==> src/rtl/mem_fill_arbiter_if.sv <==
// mem_fill_arbiter_if
//   Bundles every handshake and bus signal of mem_fill_arbiter so the
//   arbiter, the two caches and the memory connect through one port.
//
//   Modports:
//     slave  - the arbiter side. It receives requests and memory read data,
//              and drives memory strobes and fill/ack returns.
//     master - the environment side (caches plus memory). Its directions are
//              the reverse of slave.
//
//   Signal groups:
//     I-cache fill : i_miss_req/i_miss_addr in; i_fill_* / i_busy out
//     D-cache fill : d_miss_req/d_miss_addr in; d_fill_* / d_busy out
//     D-cache store: d_wr_req/d_wr_addr/d_wr_data in; d_wr_ack out
//     Memory       : mem_addr/mem_enable/mem_wr/mem_wdata out;
//                    mem_rdata/mem_rdata_valid in
interface mem_fill_arbiter_if;
    logic        i_miss_req;
    logic [15:0] i_miss_addr;
    logic        d_miss_req;
    logic [15:0] d_miss_addr;
    logic        d_wr_req;
    logic [15:0] d_wr_addr;
    logic [15:0] d_wr_data;
    logic [15:0] mem_rdata;
    logic        mem_rdata_valid;

    logic [15:0] mem_addr;
    logic        mem_enable;
    logic        mem_wr;
    logic [15:0] mem_wdata;
    logic [15:0] i_fill_data;
    logic [15:0] i_fill_addr;
    logic        i_fill_valid;
    logic        i_fill_done;
    logic        i_busy;
    logic [15:0] d_fill_data;
    logic [15:0] d_fill_addr;
    logic        d_fill_valid;
    logic        d_fill_done;
    logic        d_busy;
    logic        d_wr_ack;

    modport slave (
        input  i_miss_req, i_miss_addr, d_miss_req, d_miss_addr,
               d_wr_req, d_wr_addr, d_wr_data, mem_rdata, mem_rdata_valid,
        output mem_addr, mem_enable, mem_wr, mem_wdata,
               i_fill_data, i_fill_addr, i_fill_valid, i_fill_done, i_busy,
               d_fill_data, d_fill_addr, d_fill_valid, d_fill_done, d_busy,
               d_wr_ack
    );

    modport master (
        output i_miss_req, i_miss_addr, d_miss_req, d_miss_addr,
               d_wr_req, d_wr_addr, d_wr_data, mem_rdata, mem_rdata_valid,
        input  mem_addr, mem_enable, mem_wr, mem_wdata,
               i_fill_data, i_fill_addr, i_fill_valid, i_fill_done, i_busy,
               d_fill_data, d_fill_addr, d_fill_valid, d_fill_done, d_busy,
               d_wr_ack
    );
endinterface

==> src/rtl/mem_fill_arbiter.sv <==
// mem_fill_arbiter
//   Shares one single-ported, pipelined main memory between the I-cache
//   fill path and the D-cache fill and store-through paths.
//   - A store takes one WRITE cycle, then one DONE cycle in which d_wr_ack
//     is pulsed.
//   - A fill issues the 8 block-aligned word addresses back to back. It
//     routes each returning word, tagged with its address, to the owning
//     cache. On the 8th word it pulses fill_done, then spends one DONE cycle.
//   - Grant priority in IDLE is d_wr_req > d_miss_req > i_miss_req.
//
//   Ports:
//     clk - clock
//     rst - synchronous active-high reset
//     bus - mem_fill_arbiter_if.slave. It carries the cache requests,
//           fill/ack returns and memory strobes.
//
//   Parameters:
//     MEM_LATENCY - cycles from address issue to the matching
//                   mem_rdata_valid
//     WORDS       - words per cache block. The design assumes 8, with the
//                   word index at addr[3:1].
module mem_fill_arbiter #(
    parameter int MEM_LATENCY = 4,
    parameter int WORDS       = 8
) (
    input  logic              clk,
    input  logic              rst,
    mem_fill_arbiter_if.slave bus
);
    localparam int IDX_W = $clog2(WORDS);
    localparam int CNT_W = IDX_W + 1;
    localparam int DRN_W = $clog2(MEM_LATENCY + 1);
    localparam logic [CNT_W-1:0] NUM_WORDS  = CNT_W'(WORDS);
    localparam logic [CNT_W-1:0] LAST_WORD  = CNT_W'(WORDS - 1);
    localparam logic [DRN_W-1:0] DRAIN_INIT = DRN_W'(MEM_LATENCY);

    typedef enum logic [1:0] {IDLE, WRITE, FILL, DONE} state_t;

    state_t           state, state_nxt;
    logic             owner_d, owner_nxt;   // 1: D-cache owns memory, 0: I-cache
    logic             wr_job, wr_job_nxt;   // current grant is a store-through
    logic [CNT_W-1:0] issue_cnt, issue_nxt;
    logic [CNT_W-1:0] rcv_cnt, rcv_nxt;
    logic [DRN_W-1:0] drain;
    logic             load_wr, load_base;
    logic [15:0]      base_nxt;
    logic [15:0]      base_addr, wr_addr, wr_data;
    logic             rd_accept;
    logic             busy, fill_valid, fill_done;
    logic [15:0]      fill_addr;

    // Address of word idx inside the block starting at base. The base has
    // its low 4 bits clear, so the add never carries out of bit 3.
    function automatic logic [15:0] word_addr(input logic [15:0] base,
                                              input logic [CNT_W-1:0] idx);
        return base + 16'({idx[IDX_W-1:0], 1'b0});
    endfunction

    // Control state. After reset, data still in the memory pipeline from an
    // aborted fill can arrive for up to MEM_LATENCY cycles. The drain counter
    // keeps such data from being taken as words of a new fill.
    always_ff @(posedge clk) begin
        if (rst) begin
            state     <= IDLE;
            owner_d   <= 1'b0;
            wr_job    <= 1'b0;
            issue_cnt <= '0;
            rcv_cnt   <= '0;
            drain     <= DRAIN_INIT;
        end else begin
            state     <= state_nxt;
            owner_d   <= owner_nxt;
            wr_job    <= wr_job_nxt;
            issue_cnt <= issue_nxt;
            rcv_cnt   <= rcv_nxt;
            if (drain != '0) begin
                drain <= drain - 1'b1;
            end
        end
    end

    // Latched request payload. It is only meaningful while the matching
    // state is active, so it has no reset.
    always_ff @(posedge clk) begin
        if (load_base) begin
            base_addr <= base_nxt;
        end
        if (load_wr) begin
            wr_addr <= bus.d_wr_addr;
            wr_data <= bus.d_wr_data;
        end
    end

    always_comb begin
        state_nxt  = state;
        owner_nxt  = owner_d;
        wr_job_nxt = wr_job;
        issue_nxt  = issue_cnt;
        rcv_nxt    = rcv_cnt;
        load_wr    = 1'b0;
        load_base  = 1'b0;
        base_nxt   = bus.d_miss_addr & 16'hFFF0;
        busy       = 1'b0;
        fill_valid = 1'b0;
        fill_done  = 1'b0;
        fill_addr  = '0;
        rd_accept  = bus.mem_rdata_valid && (drain == '0) && (rcv_cnt < NUM_WORDS);

        bus.mem_addr   = '0;
        bus.mem_enable = 1'b0;
        bus.mem_wr     = 1'b0;
        bus.mem_wdata  = '0;
        bus.d_wr_ack   = 1'b0;

        case (state)
            IDLE: begin
                issue_nxt = '0;
                rcv_nxt   = '0;
                if (bus.d_wr_req) begin
                    state_nxt  = WRITE;
                    owner_nxt  = 1'b1;
                    wr_job_nxt = 1'b1;
                    load_wr    = 1'b1;
                end else if (bus.d_miss_req) begin
                    state_nxt  = FILL;
                    owner_nxt  = 1'b1;
                    wr_job_nxt = 1'b0;
                    load_base  = 1'b1;
                end else if (bus.i_miss_req) begin
                    state_nxt  = FILL;
                    owner_nxt  = 1'b0;
                    wr_job_nxt = 1'b0;
                    load_base  = 1'b1;
                    base_nxt   = bus.i_miss_addr & 16'hFFF0;
                end
            end
            WRITE: begin
                busy           = 1'b1;
                bus.mem_enable = 1'b1;
                bus.mem_wr     = 1'b1;
                bus.mem_addr   = wr_addr;
                bus.mem_wdata  = wr_data;
                state_nxt      = DONE;
            end
            FILL: begin
                busy = 1'b1;
                // Issue runs unconditionally; memory is pipelined and never stalls.
                if (issue_cnt < NUM_WORDS) begin
                    bus.mem_enable = 1'b1;
                    bus.mem_addr   = word_addr(base_addr, issue_cnt);
                    issue_nxt      = issue_cnt + 1'b1;
                end
                if (rd_accept) begin
                    fill_valid = 1'b1;
                    fill_addr  = word_addr(base_addr, rcv_cnt);
                    rcv_nxt    = rcv_cnt + 1'b1;
                    if (rcv_cnt == LAST_WORD) begin
                        fill_done = 1'b1;
                        state_nxt = DONE;
                    end
                end
            end
            DONE: begin
                // Requests are not sampled here. A requester may still hold
                // its req this cycle without being granted again.
                busy         = 1'b1;
                bus.d_wr_ack = wr_job;
                state_nxt    = IDLE;
            end
            default: begin
                state_nxt = IDLE;
            end
        endcase

        // Route the generic fill/busy signals to the owner only. The other
        // cache always sees zeros.
        bus.i_busy       = busy & ~owner_d;
        bus.d_busy       = busy & owner_d;
        bus.i_fill_valid = fill_valid & ~owner_d;
        bus.d_fill_valid = fill_valid & owner_d;
        bus.i_fill_done  = fill_done & ~owner_d;
        bus.d_fill_done  = fill_done & owner_d;
        bus.i_fill_data  = (fill_valid & ~owner_d) ? bus.mem_rdata : 16'h0;
        bus.d_fill_data  = (fill_valid & owner_d) ? bus.mem_rdata : 16'h0;
        bus.i_fill_addr  = (fill_valid & ~owner_d) ? fill_addr : 16'h0;
        bus.d_fill_addr  = (fill_valid & owner_d) ? fill_addr : 16'h0;
    end
endmodule

==> src/flat_wrapper.sv <==
// flat-port wrapper written by rule: the top's interface ports become plain ports
module mem_fill_arbiter_flat 
#(
    parameter int MEM_LATENCY = 4,
    parameter int WORDS       = 8
)
  (clk, rst, bus_i_miss_req, bus_i_miss_addr, bus_d_miss_req, bus_d_miss_addr, bus_d_wr_req, bus_d_wr_addr, bus_d_wr_data, bus_mem_rdata, bus_mem_rdata_valid, bus_mem_addr, bus_mem_enable, bus_mem_wr, bus_mem_wdata, bus_i_fill_data, bus_i_fill_addr, bus_i_fill_valid, bus_i_fill_done, bus_i_busy, bus_d_fill_data, bus_d_fill_addr, bus_d_fill_valid, bus_d_fill_done, bus_d_busy, bus_d_wr_ack);
  mem_fill_arbiter_if bus_i ();
  input  logic clk;
  input  logic rst;
  input wire logic [$bits(bus_i.i_miss_req)-1:0] bus_i_miss_req;
  input wire logic [$bits(bus_i.i_miss_addr)-1:0] bus_i_miss_addr;
  input wire logic [$bits(bus_i.d_miss_req)-1:0] bus_d_miss_req;
  input wire logic [$bits(bus_i.d_miss_addr)-1:0] bus_d_miss_addr;
  input wire logic [$bits(bus_i.d_wr_req)-1:0] bus_d_wr_req;
  input wire logic [$bits(bus_i.d_wr_addr)-1:0] bus_d_wr_addr;
  input wire logic [$bits(bus_i.d_wr_data)-1:0] bus_d_wr_data;
  input wire logic [$bits(bus_i.mem_rdata)-1:0] bus_mem_rdata;
  input wire logic [$bits(bus_i.mem_rdata_valid)-1:0] bus_mem_rdata_valid;
  output wire logic [$bits(bus_i.mem_addr)-1:0] bus_mem_addr;
  output wire logic [$bits(bus_i.mem_enable)-1:0] bus_mem_enable;
  output wire logic [$bits(bus_i.mem_wr)-1:0] bus_mem_wr;
  output wire logic [$bits(bus_i.mem_wdata)-1:0] bus_mem_wdata;
  output wire logic [$bits(bus_i.i_fill_data)-1:0] bus_i_fill_data;
  output wire logic [$bits(bus_i.i_fill_addr)-1:0] bus_i_fill_addr;
  output wire logic [$bits(bus_i.i_fill_valid)-1:0] bus_i_fill_valid;
  output wire logic [$bits(bus_i.i_fill_done)-1:0] bus_i_fill_done;
  output wire logic [$bits(bus_i.i_busy)-1:0] bus_i_busy;
  output wire logic [$bits(bus_i.d_fill_data)-1:0] bus_d_fill_data;
  output wire logic [$bits(bus_i.d_fill_addr)-1:0] bus_d_fill_addr;
  output wire logic [$bits(bus_i.d_fill_valid)-1:0] bus_d_fill_valid;
  output wire logic [$bits(bus_i.d_fill_done)-1:0] bus_d_fill_done;
  output wire logic [$bits(bus_i.d_busy)-1:0] bus_d_busy;
  output wire logic [$bits(bus_i.d_wr_ack)-1:0] bus_d_wr_ack;
  assign bus_i.i_miss_req = bus_i_miss_req;
  assign bus_i.i_miss_addr = bus_i_miss_addr;
  assign bus_i.d_miss_req = bus_d_miss_req;
  assign bus_i.d_miss_addr = bus_d_miss_addr;
  assign bus_i.d_wr_req = bus_d_wr_req;
  assign bus_i.d_wr_addr = bus_d_wr_addr;
  assign bus_i.d_wr_data = bus_d_wr_data;
  assign bus_i.mem_rdata = bus_mem_rdata;
  assign bus_i.mem_rdata_valid = bus_mem_rdata_valid;
  assign bus_mem_addr = bus_i.mem_addr;
  assign bus_mem_enable = bus_i.mem_enable;
  assign bus_mem_wr = bus_i.mem_wr;
  assign bus_mem_wdata = bus_i.mem_wdata;
  assign bus_i_fill_data = bus_i.i_fill_data;
  assign bus_i_fill_addr = bus_i.i_fill_addr;
  assign bus_i_fill_valid = bus_i.i_fill_valid;
  assign bus_i_fill_done = bus_i.i_fill_done;
  assign bus_i_busy = bus_i.i_busy;
  assign bus_d_fill_data = bus_i.d_fill_data;
  assign bus_d_fill_addr = bus_i.d_fill_addr;
  assign bus_d_fill_valid = bus_i.d_fill_valid;
  assign bus_d_fill_done = bus_i.d_fill_done;
  assign bus_d_busy = bus_i.d_busy;
  assign bus_d_wr_ack = bus_i.d_wr_ack;
  mem_fill_arbiter #(.MEM_LATENCY(MEM_LATENCY), .WORDS(WORDS)) u_core (.clk(clk), .rst(rst), .bus(bus_i));
endmodule
==> config.mk <==
export PLATFORM = ihp-sg13g2
export DESIGN_NAME = mem_fill_arbiter_flat
export DESIGN_NICKNAME = d
export VERILOG_FILES = /design/src/rtl/mem_fill_arbiter_if.sv /design/src/rtl/mem_fill_arbiter.sv /design/src/flat_wrapper.sv
export SDC_FILE = /design/constraint.sdc
export NUM_CORES = 1
export LEC_CHECK = 0
export BUFFER_PORTS_ARGS = -buffer_cell sg13g2_buf_2
export CAP_MARGIN = 20
export CORE_UTILIZATION = 45
export CTS_CLUSTER_SIZE = 4
export DETAILED_ROUTE_END_ITERATION = 8
export PLACE_DENSITY = 0.8
export SYNTH_ARGS = -nofsm -noshare
export SYNTH_HDL_FRONTEND = slang
export SYNTH_SLANG_ARGS = --single-unit
==> constraint.sdc <==
create_clock -name clk -period 1.9 [get_ports clk]
set_input_delay 0.475 -clock clk [delete_from_list [all_inputs] [get_ports clk]]
set_output_delay 0.475 -clock clk [all_outputs]
set_load 0.05 [all_outputs]
### Word level (Yosys, flattened, before mapping)

Cells that the tools add are included.

* bits in latches: 0
* memories: 0
* memory bits (writable): 0
* flip-flop bits (word level): 63
* logic and storage cells: 90
* ROM bits: 0
* bits of input ports: 86

* multiply operators: 0
* bitwise operators: 8
* equal/unequal tests: 8
* divide/modulo/power cells: 0
* add/subtract/negate cells: 5
* reduce and logical (&&, ||, !) cells: 13
* magnitude comparators: 2
* shift operators: 0
* multiplexer cells: 44

Operator list (number)
* 16-bit 2-to-1 mux: 12
* 16-bit by 4-bit adder with 16-bit output: 2
* 16-bit one-hot mux with 2 select lines: 1
* 1-bit 2-to-1 mux: 20
* 4-bit one-hot mux with 2 select lines: 2
* 2-bit 2-to-1 mux: 5
* 4-bit by 1-bit adder with 4-bit output, second input constant: 2
* 4-bit < comparator, second input constant: 2
* 4-bit 2-to-1 mux: 2
* 2-bit one-hot mux with 4 select lines: 1
* 1-bit AND: 6
* 2-bit by 1-bit != test with 1-bit output, second input constant: 3
* 2-bit AND reduction: 3
* 3-bit nonzero test: 2
* 3-bit OR reduction: 2
* 2-bit equality test, second input constant: 2
* 4-bit by 3-bit equality test with 1-bit output, second input constant: 1
* 4-bit != test, second input constant: 1
* 3-bit logical NOT: 1
* 3-bit AND reduction: 1
* 3-bit by 1-bit subtractor with 3-bit output, second input constant: 1
* 2-bit by 1-bit equality test with 1-bit output, second input constant: 1
* 1-bit logical AND: 2
* 2-bit logical NOT: 1
* 3 further kinds: 4

### Longest topological paths before layout

Gate-level depths: netlist of the first run.

* depth after elaboration: 7
* gate-level depth with buffers: 6

### Worst setup path after synthesis of the first run

OpenSTA, ideal clock, no wires.

* kind: in2out
* start: input bus_mem_rdata_valid
* end: output bus_i_fill_addr[1]
* slack: 0.119 ns
* data arrival time: 1.306 ns
* stages: 5
* required time: 1.425 ns
* path through: nor2b_1 nand2_2 nor3_2 buf_8 and2_1

* longest elaborated chain between the ends: 6
* elaborated cells on any way between the ends: 8
* classes of those cells: 5 x mux; 1 x bitwise; 2 x reduce/logical

RTL lines
* start: declaration: RTL line flat_wrapper.sv:19 `input wire logic [$bits(bus_i.mem_rdata_valid)-1:0] bus_mem_rdata_valid;`
* 1-bit logical AND (2 in series): RTL line mem_fill_arbiter.sv:107 `rd_accept = bus.mem_rdata_valid && (drain == '0) && (rcv_cnt < NUM_WORDS);`
* 1-bit 2-to-1 mux: RTL line mem_fill_arbiter.sv:153 `if (rd_accept) begin`
* 1-bit 2-to-1 mux: RTL line mem_fill_arbiter.sv:115 `case (state)`
* 1-bit AND
* named net bus_i_fill_valid: RTL line flat_wrapper.sv:26 `output wire logic [$bits(bus_i.i_fill_valid)-1:0] bus_i_fill_valid;`
* 16-bit 2-to-1 mux: RTL line mem_fill_arbiter.sv:185 `bus.i_fill_addr = (fill_valid & ~owner_d) ? fill_addr : 16'h0;`
* end: declaration: RTL line flat_wrapper.sv:25 `output wire logic [$bits(bus_i.i_fill_addr)-1:0] bus_i_fill_addr;`

The timed path passes the listed nets, and every way through them passes these cells.

### Worst setup path in the final report of the first run

* start: register u_core.drain[1]
* end: output bus_i_fill_data[12]

* longest elaborated chain between the ends: 7

RTL lines
* start: declaration: RTL line mem_fill_arbiter.sv:44 `logic [DRN_W-1:0] drain;`
* start signal: assignment: RTL line mem_fill_arbiter.sv:77 `drain <= drain - 1'b1;`
* 3-bit logical NOT: RTL line mem_fill_arbiter.sv:107
* 1-bit logical AND (2 in series): RTL line mem_fill_arbiter.sv:107
* 1-bit 2-to-1 mux: RTL line mem_fill_arbiter.sv:153
* 1-bit 2-to-1 mux: RTL line mem_fill_arbiter.sv:115
* 1-bit AND: RTL line mem_fill_arbiter.sv:183 `bus.i_fill_data = (fill_valid & ~owner_d) ? bus.mem_rdata : 16'h0;`
* 16-bit 2-to-1 mux: RTL line mem_fill_arbiter.sv:183
* end: declaration: RTL line flat_wrapper.sv:24 `output wire logic [$bits(bus_i.i_fill_data)-1:0] bus_i_fill_data;`

Every way passes these cells.

==> out/results.ini, run 1 <==
[status]
outcome = complete, but fails checks
violations = fanout limit, setup timing

[global_routing]
grt_usage_pct = 8.454
grt_pass1_vias = 3100
gr-total-overflow = 0
grt_first_pass_wirelength_mm = 20.86
busiest_layer = Metal2
use_metal2_pct = 21.48
grt_util_metal4_pct = 0.1030
antenna_found_initial = 0
metal3_usage_pct = 13.16
grt_max_degree = 17

[hold_path]
hold_path_class = reg2reg

[worst_setup_path]
path_cells = nor4_2, buf_2, nand2_2, nor3_2, buf_8, buf_2, and2_1, buf_8
critPathBufInv = 4
cp-end-kind = output pin
r2r_setup_slack_ns = 0.51
worstSetupStartpointType = register
required_ns = 1.42
critPathArrivalTime_ns = 1.44
critical_path_depth = 8
r2r_cells = 6
cpPeakStageDelay_ns = 0.20
critical_path.top_delay_family = simple AND/OR/NAND/NOR gates
crit_slowest_cell = dfrbpq_2
endpoint = bus_i_fill_data[12]
r2r_start = u_core.state[1]
critical_path.startpoint = u_core.drain[1]
cp_max_fo = 8
r2r_end = u_core.wr_data[7]
path_class = reg2out

[placement]
dp_hpwl_mm = 11.90
dp_slack_ns = 0.008436
numPortBuffers = 180
gp_routability_congestion = 0.5515

[detailed_routing]
route.detailed.drc = 0
vias = 3125
ant_nets = 0
first_pass_iters = 4
vias_per_cell = 5.174
drt_wl_total_mm = 15.90
drt_iter0_markers = 196
wl_per_cell_microns = 26.32

[yosys]
synth_area_per_cell_sq_um = 18.30
ys_top_cells_by_area = dfrbpq_1, mux2_1, and2_1
synth_top_area_share_pct = 48.60
ys_seq_area_share_pct = 48.60
ys.warnings.count = 1
syn_inst = 325
ys_ff_latch = 59
ys_types = 30
yosysTopAreaCell = dfrbpq_1
netlist_area_sq_um = 5948

[cells_and_area]
syn2layout_area_growth_pct = 56.68
fin_util_pct = 71.93
final_nets = 687
drive_gt1_share_pct = 39.07
diodes = 0

[die]
die_area_sq_um = 22490
dieHeight_microns = 150.0
tap_cells = 0
fp.dieW_microns = 150.0
initial_core_util_pct = 45.91
fp.coreArea_sq_um = 12950
fp-row-count = 30
ioPinCount = 191

[sta]
clock.fmax_ghz = 0.5221
drv_fanout = 1
relSlewSlack_pct = 87.93
post-route-period-util_pct = 100.8
clock_skew_ns = 0.002122
fin_ws_ns = -0.01521
setup_violations = 4
final_max_slew_viol_count = 0
fin_crit_ns = 1.915
final_hold_viol_count = 0
worst_pin_slew_ns = 0.3025
holdWs_ns = 0.3068
rsz0062_at_grt = true

[clocking]
cts_tree = built
htreeDepth = 4
cts.clk_slew.worst_paths_ns = 0.03
root_buffer = buf_4
clk_path_buf_depth = 2
clk_latency_ns = 0.32
cts_hold_buffers = 0
numCtsBuffers = 17
clock_sinks = 59

[run]
max_cap_viol_count = 0

[pwr]
power_w = 0.003734
ir_drop_mv = 4.580
p_per_area_nw_per_um2 = 400.7
power_leakage_nw = 323.9

[area by class of cell]
| class | instances | area [sq um] |
|---|---|---|
| clock buffers | 17 | 391.9 |
| tie cells | 61 | 442.7 |
| flip-flops and latches | 59 | 2898 |
| repair buffers | 219 | 2816 |
| inverters | 19 | 105.2 |
| multi-input cells | 224 | 2638 |
| fillers | 581 | 3636 |
| clock inverters | 5 | 27.22 |
[through the flow]
stage	instances	instance area, sq um	setup TNS [ns]
floorplan	384	6376	0
global placement	573	7976	0
detailed placement	573	7976	0
CTS	600	8560	0
global route	604	9319	-4.564
finish	604	9319	-0.02224
[worst min-delay path: cells and delay by family (launching register included)]
family | cells | cell delay [ns]
compound gates | 1 | 0.06
simple gates | 1 | 0.04
flops | 1 | 0.18
[sequential cells by signal (all words and copies together) (netlist names)]
signal            flops
u_core.wr_addr       16
u_core.base_addr     12
u_core.wr_data       16
u_core.state          2
u_core.wr_job         1
u_core.issue_cnt      4
u_core.drain          3
u_core.owner_d        1
u_core.rcv_cnt        4
[cells in the mapped netlist]
master     n
nand3_1    2
a21o_1     1
tielo      1
nand2_1    8
or3_1      1
nand3b_1   2
and2_1    83
dfrbpq_1  59
or2_1      2
nand2_2    2
and3_1     4
nand4_1    3
buf_4      5
nor4_2     1
a22oi_1   15
mux2_1    57
nor3_2     2
buf_8      7
tiehi      1
xor2_1     2
buf_1      7
o21ai_1    5
nand2b_1   4
nor3_1     6
nor2b_1    4
inv_1     19
a21oi_1   11
nor2_1     6
buf_2      2
nor2_2     3
[layer usage]
metal	vias up	wire (microns)
Metal4	0	587
Metal3	85	6683
Metal5	-	0
Metal2	1419	8628
Metal1	1621	-
[worst min path at each step]
stage	cells after the start	slack, ns	from	endpoint
after global routing	2	0.31	bus_d_wr_addr[14]	u_core.wr_addr[14]
final	2	0.31	u_core.wr_job	u_core.wr_job
after floorplan	1	0.27	u_core.drain[0]	u_core.drain[0]
after CTS	2	0.31	u_core.wr_job	u_core.wr_job
after global placement	2	0.29	u_core.wr_job	u_core.wr_job
after detailed placement	2	0.30	u_core.rcv_cnt[3]	u_core.rcv_cnt[3]
[cell usage in the layout (no fill, tap or decap), drive strengths merged]
| cell | instances |
|---|---|
| nand2 | 10 |
| or3 | 1 |
| buf | 236 |
| or2 | 2 |
| nor4 | 1 |
| and2 | 83 |
| inv | 24 |
| nand3b | 2 |
| nand4 | 3 |
| and3 | 4 |
| dfrbpq | 59 |
| xor2 | 2 |
| mux2 | 57 |
| o21ai | 5 |
| a21o | 1 |
| nand3 | 2 |
| nor2 | 9 |
| tielo | 2 |
| nor2b | 4 |
| a22oi | 15 |
| a21oi | 11 |
| nand2b | 4 |
| tiehi | 59 |
| nor3 | 8 |
[power by group]
part / switching, W / internal, W / total, W
registers: 0.000112 / 0.00196 / 0.00207
logic: 0.000352 / 0.000322 / 0.000675
clock network: 0.000346 / 0.000640 / 0.000985
total: 0.000810 / 0.00292 / 0.00373
[kinds of logic (layout without fill, tap and decap cells)]
kind of cell	Yosys count	count (layout)	synth area share, %
compound gates	32	32	5.391
buf+inv	40	260	6.895
mux	57	57	17.39
flops	59	59	48.60
simple gates	133	133	20.99
xor+xnor	2	2	0.4881
other cells	2	61	0.2441
[what timing repair did]
| action | CTS | global route |
|---|---|---|
| setup buffers | 5 | 4 |
| pin swaps | 3 | 17 |
| gates resized for setup | 28 | 112 |
| endpoints found under the hold margin | 0 | 0 |
| endpoints found under the setup margin | 78 | 87 |
No activity file was read; power rests on OpenSTA's default activity.
==> run 2, diff against run 1 <==
--- a/config.mk
+++ b/config.mk
@@ -5,12 +5,13 @@
 export SDC_FILE = /design/constraint.sdc
 export NUM_CORES = 1
 export LEC_CHECK = 0
+export ABC_AREA = 1
 export BUFFER_PORTS_ARGS = -buffer_cell sg13g2_buf_2
 export CAP_MARGIN = 20
 export CORE_UTILIZATION = 45
 export CTS_CLUSTER_SIZE = 4
 export DETAILED_ROUTE_END_ITERATION = 8
-export PLACE_DENSITY = 0.8
+export PLACE_DENSITY = 0.79
 export SYNTH_ARGS = -nofsm -noshare
 export SYNTH_HDL_FRONTEND = slang
 export SYNTH_SLANG_ARGS = --single-unit
==> out/results.ini, run 2 <==
[detailed_routing]
ant_nets = 0
drt-metal2-wl_mm = 9.621
wl_metal4_microns = 908
vias = 3538
wl_metal3_mm = 7.434
route.detailed.drc = 0
first_pass_iters = 5
drt_wl_total_mm = 17.98
vias_per_cell = 5.203
wl_per_cell_microns = 26.44
drt_iter0_markers = 224

[die]
fp.coreArea_sq_um = 13120
fp-row-count = 30
fp.dieW_microns = 151.2
tap_cells = 0
ioPinCount = 191
die_area_sq_um = 22860
initial_core_util_pct = 46.31
dieHeight_microns = 151.2

[clocking]
clk_latency_ns = 0.33
numCtsBuffers = 17
root_buffer = buf_4
htreeDepth = 4
cts_tree = built
cts.clk_slew.worst_paths_ns = 0.03
clock_sinks = 59
clk_path_buf_depth = 2

[worst_setup_path]
cp_max_fo = 8
r2r_setup_slack_ns = 0.12
required_ns = 1.42
r2r_start = u_core.drain[0]
cp-end-kind = output pin
critPathArrivalTime_ns = 1.46
r2r_cells = 20
r2r_end = u_core.rcv_cnt[1]
worstSetupStartpointType = register
path_class = reg2out

[yosys]
yosysTopAreaCell = dfrbpq_1
synth_area_per_cell_sq_um = 16.11
ys_seq_area_share_pct = 47.58
ys.warnings.count = 1
netlist_area_sq_um = 6075
synth_top_area_share_pct = 47.58
syn_inst = 377
synth_top_cells_by_count = nor2_2, dfrbpq_1, inv_1, nand2_1, mux2_1
ys_types = 24
synth-main-ff-cell = dfrbpq_1
ys_top_cells_by_area = dfrbpq_1, nor2_2, mux2_1
synth.most_common_cell = nor2_2
ys_ff_latch = 59

[sta]
relSlewSlack_pct = 86.99
drv_fanout = 1
fin_ws_ns = -0.03595
setup_violations = 11
fin_crit_ns = 1.936
clock_skew_ns = 0.004255
setup_tns_ns = -0.1578
rsz0062_at_grt = true
worst_pin_slew_ns = 0.3262
final_max_slew_viol_count = 0
final_hold_viol_count = 0
post-route-period-util_pct = 101.9
clock.fmax_ghz = 0.5165

[global_routing]
antenna_found_initial = 0
grt_first_pass_wirelength_mm = 23.51
gr-total-overflow = 0
grt_usage_pct = 9.369
grt_pass1_vias = 3508
grt_max_degree = 17

[cells_and_area]
mostFrequentLayoutCell = buf_2
diodes = 0
fillCellCount = 511
final_area_sq_um = 10050
stdcell_count = 680
final_nets = 763
final_cell_mix = buf_2, buf_8, nor2_2
syn2layout_area_growth_pct = 65.44
largest_registers = u_core.wr_addr: 16 flops, u_core.wr_data: 16 flops, u_core.base_addr: 12 flops
seq_area_sq_um = 2898
drive_gt1_share_pct = 43.38
multi_input_area_sq_um = 2667

[pwr]
p_seq_share_pct = 51.9
p_int_w = 0.003066
ir_drop_mv = 5.499
clockPowerShare_pct = 24.5
swShare_pct = 24.91
combinationalPowerShare_pct = 23.6
power_leakage_nw = 310.8
switchingPower_w = 0.001017
p_per_area_nw_per_um2 = 406.3

[hold_path]
worstHoldStart = u_core.wr_addr[7]
holdPathStages = 1
hold_end = u_core.wr_addr[7]
hold_path_class = reg2reg

[placement]
place_area_sq_um = 8154
gp_routability_congestion = 0.5504
post-place-cells = 631
dp_hpwl_mm = 12.77
numPortBuffers = 180

[status]
outcome = complete, but fails checks
violations = fanout limit, setup timing

[run]
max_cap_viol_count = 0

run 2: cell types whose count changed after synthesis, moves of 5 or more:
cell | before | now
and2_1 | 83 | 2
nand3_1 | 2 | 7
nor2_2 | 3 | 61
nand2b_1 | 4 | 12
mux2_1 | 57 | 32
inv_1 | 19 | 48
nor2b_1 | 4 | 18
o21ai_1 | 5 | 19
a21oi_1 | 11 | 20
buf_4 | 5 | 0
nor2_1 | 6 | 20
nand2_1 | 8 | 33
run 2: metal layers:
layer,vias up,track usage (%),part of all wire (%)
Metal5,-,0,0.083
Metal2,1608,24.16,54
Metal3,124,14.23,41
Metal4,2,0.2234,5.1
Metal1,1804,-,-
run 2: timing repair:
action	in CTS	in global routing
hold buffers	0	0
setup buffers	21	11
hold endpoints to repair	0	0
gates resized for setup	31	144
endpoints found under the setup margin	84	98
pin swaps	4	8
cloned	0	0
run 2: stage by stage:
step           total power (W)  setup slack (ns)  hold WS [ns]  utilization [%]
5_1_grt               0.004265           -0.1544        0.3095            76.61
2_1_floorplan         0.002743           0.02935        0.2766                -
3_3_place_gp          0.002978            0.1066        0.2945            62.16
6_report              0.004083          -0.03595        0.3146            76.61
4_1_cts               0.004035          -0.01418        0.2908            67.58
3_5_place_dp          0.003006           0.06348        0.3025            62.16
run 2: worst max-delay path by stage:
stage                              from            endpoint  slack (ns)
CTS                     u_core.state[0]    bus_mem_wdata[1]       -0.01
floorplan           bus_mem_rdata_valid     bus_d_fill_done        0.03
detailed placement  bus_mem_rdata_valid  bus_i_fill_data[6]        0.06
global route            u_core.drain[0]  bus_d_fill_addr[8]       -0.15
global placement    bus_mem_rdata_valid  bus_i_fill_addr[5]        0.11
finish                  u_core.drain[0]  bus_d_fill_data[2]       -0.04
run 2: cells by family (layout without fill, tap and decap cells):
family	Yosys count	after routing	synth area share (%)
other	2	61	0.2390
DFF	59	59	47.58
buffers and inverters	67	311	8.991
and+or+nand+nor	161	161	24.52
xor gates and xnor gates	2	2	0.4779
AOI/OAI and AO/OA	54	54	8.625
muxes	32	32	9.559
run 2: final cells by class:
type,instances,share of cell area (%)
sequential,59,28.83
tie,61,4.405
clock inverter,5,0.2708
timing repair buffer,241,33.40
inverter,48,2.654
clock buffer,17,3.900
multi-input combinational,249,26.54
run 2: power by group through the flow:
stage          registers [W]  logic (W)  clock network [W]
2_1_floorplan        0.00210   0.000645                  0
3_3_place_gp         0.00212   0.000856                  0
3_5_place_dp         0.00213   0.000877                  0
4_1_cts              0.00212   0.000902            0.00102
5_1_grt              0.00214    0.00104            0.00108
6_report             0.00212   0.000965           0.000999
run 2: critical path, cell delays in order, from the launching register on:
cell and delay, ns:
dfrbpq_2 0.19, nor3_2 0.12, nand3_1 0.11, buf_1 0.10
nor2_2 0.10, nand2_2 0.09, buf_8 0.12, buf_4 0.10
nor2_2 0.09, buf_8 0.11
==> run 3, diff against run 2 <==
--- a/config.mk
+++ b/config.mk
@@ -8,10 +8,12 @@
 export ABC_AREA = 1
 export BUFFER_PORTS_ARGS = -buffer_cell sg13g2_buf_2
 export CAP_MARGIN = 20
-export CORE_UTILIZATION = 45
+export CELL_PAD_IN_SITES_DETAIL_PLACEMENT = 0
+export CELL_PAD_IN_SITES_GLOBAL_PLACEMENT = 1
+export CORE_UTILIZATION = 36
 export CTS_CLUSTER_SIZE = 4
 export DETAILED_ROUTE_END_ITERATION = 8
-export PLACE_DENSITY = 0.79
+export PLACE_DENSITY = 0.84
 export SYNTH_ARGS = -nofsm -noshare
 export SYNTH_HDL_FRONTEND = slang
 export SYNTH_SLANG_ARGS = --single-unit
==> out/results.ini, run 3 (synthesis results as in run 2) <==
[detailed_routing]
wl_per_cell_microns = 25.86
vias_per_cell = 4.877
routed.top_layer = Metal4
vias = 3331
drt-metal2-wl_mm = 10.26
first_pass_iters = 4
route.detailed.drc = 0
ant_nets = 0
drt_iter0_markers = 172
wl_metal3_mm = 7.000
wl_metal4_microns = 399
drt_wl_total_mm = 17.66

[worst_setup_path]
cp-end-kind = output pin
worstSetupStartpointType = register
r2r_setup_slack_ns = 0.22
critPathArrivalTime_ns = 1.48
required_ns = 1.42
path_class = reg2out
r2r_end = u_core.rcv_cnt[0]
r2r_cells = 20
cp_max_fo = 5
r2r_start = u_core.drain[0]

[global_routing]
grt_pass1_vias = 3456
grt_max_degree = 17
antenna_found_initial = 0
gr-total-overflow = 0
grt_first_pass_wirelength_mm = 24.37
grt_usage_pct = 8.165

[die]
initial_core_util_pct = 37.58
fp.coreArea_sq_um = 16170
tap_cells = 0
fp-row-count = 33
die_area_sq_um = 27190
fp.dieW_microns = 164.9
dieHeight_microns = 164.9
ioPinCount = 191

[cells_and_area]
final_area_sq_um = 10010
final_nets = 766
largest_registers = u_core.wr_addr: 16 flops, u_core.wr_data: 16 flops, u_core.base_addr: 12 flops
syn2layout_area_growth_pct = 64.72
diodes = 0
drive_gt1_share_pct = 44.22
fin_util_pct = 61.90
mostFrequentLayoutCell = buf_2
final_cell_mix = buf_2, buf_8, nor2_2
stdcell_count = 683

[clocking]
cts_hold_buffers = 0
cts.clk_slew.worst_paths_ns = 0.03
clock_sinks = 59
clk_path_buf_depth = 2
clk_latency_ns = 0.33
numCtsBuffers = 17
cts_tree = built
htreeDepth = 4
root_buffer = buf_4

[run]
max_cap_viol_count = 0

[sta]
drv_fanout = 1
rsz0062_at_grt = true
setup_violations = 29
fin_crit_ns = 1.951
final_max_slew_viol_count = 0
relSlewSlack_pct = 91.29
setup_tns_ns = -0.5557
holdWs_ns = 0.3086
clock.fmax_ghz = 0.5126
clock_skew_ns = 0.006374
worst_pin_slew_ns = 0.2184
final_hold_viol_count = 0
post-route-period-util_pct = 102.7
fin_ws_ns = -0.05099

[pwr]
ir_drop_mv = 7.640
p_per_area_nw_per_um2 = 410.0
power_leakage_nw = 482.9

[hold_path]
holdPathStages = 2
worstHoldStart = u_core.wr_job
hold_path_class = reg2reg
hold_end = u_core.wr_job

[placement]
gp_routability_congestion = 0.5192
post-place-cells = 637
place_area_sq_um = 8205
dp_hpwl_mm = 13.69
numPortBuffers = 180

[status]
outcome = complete, but fails checks
violations = fanout limit, setup timing

-- run 3: cell type report --
type / instances / area (sq um)
Clock buffer: 17 / 391.9
Clock inverter: 5 / 27.22
Fill cell: 844 / 6160
Inverter: 48 / 266.7
Multi-Input combinational cell: 249 / 2662
Sequential cell: 59 / 2896
Tie cell: 61 / 442.7
Timing Repair Buffer: 244 / 3320
-- run 3: power breakdown --
| part | switching, W | internal (W) |
|---|---|---|
| sequential | 0.0000869 | 0.00203 |
| combinational | 0.000569 | 0.000410 |
| clock | 0.000366 | 0.000641 |
| total | 0.00102 | 0.00308 |
-- run 3: worst max-delay path by stage --
stage                                to                start  cells after the start  slack, ns
floorplan               bus_d_fill_done  bus_mem_rdata_valid                      4       0.03
global placement    bus_i_fill_addr[14]  bus_mem_rdata_valid                      7       0.05
detailed placement  bus_i_fill_addr[13]  bus_mem_rdata_valid                      7       0.05
CTS                 bus_d_fill_data[10]      u_core.drain[0]                      8     0.0007
global route         bus_d_fill_addr[9]      u_core.drain[0]                      9      -0.16
finish              bus_d_fill_addr[15]      u_core.drain[0]                      9      -0.05
-- run 3: what timing repair did --
| action | in CTS | in global routing |
|---|---|---|
| pin swaps | 4 | 7 |
| endpoints found under the setup margin | 86 | 87 |
| setup buffers | 22 | 7 |
| resized for setup | 48 | 135 |
-- run 3: through the flow --
step | setup WS (ns) | total power (W)
2_1_floorplan | 0.02935 | 0.002743
3_3_place_gp | 0.04784 | 0.003000
3_5_place_dp | 0.04568 | 0.003024
4_1_cts | 0.0007393 | 0.004073
5_1_grt | -0.1600 | 0.004287
6_report | -0.05099 | 0.004102
-- run 3: layer usage --
layer   GRT usage (%)  up-vias
Metal5              0        -
Metal4         0.1347        0
Metal3          11.94       53
Metal2          21.66     1484
Metal1              -     1794
-- run 3: worst max-delay path: stages, from the launching register on --
cell	delay, ns
dfrbpq_2	0.20
nor3_2	0.12
nand3_1	0.13
buf_1	0.10
nor2_2	0.10
nand2_2	0.09
buf_4	0.10
buf_2	0.10
nor2_2	0.09
buf_8	0.11
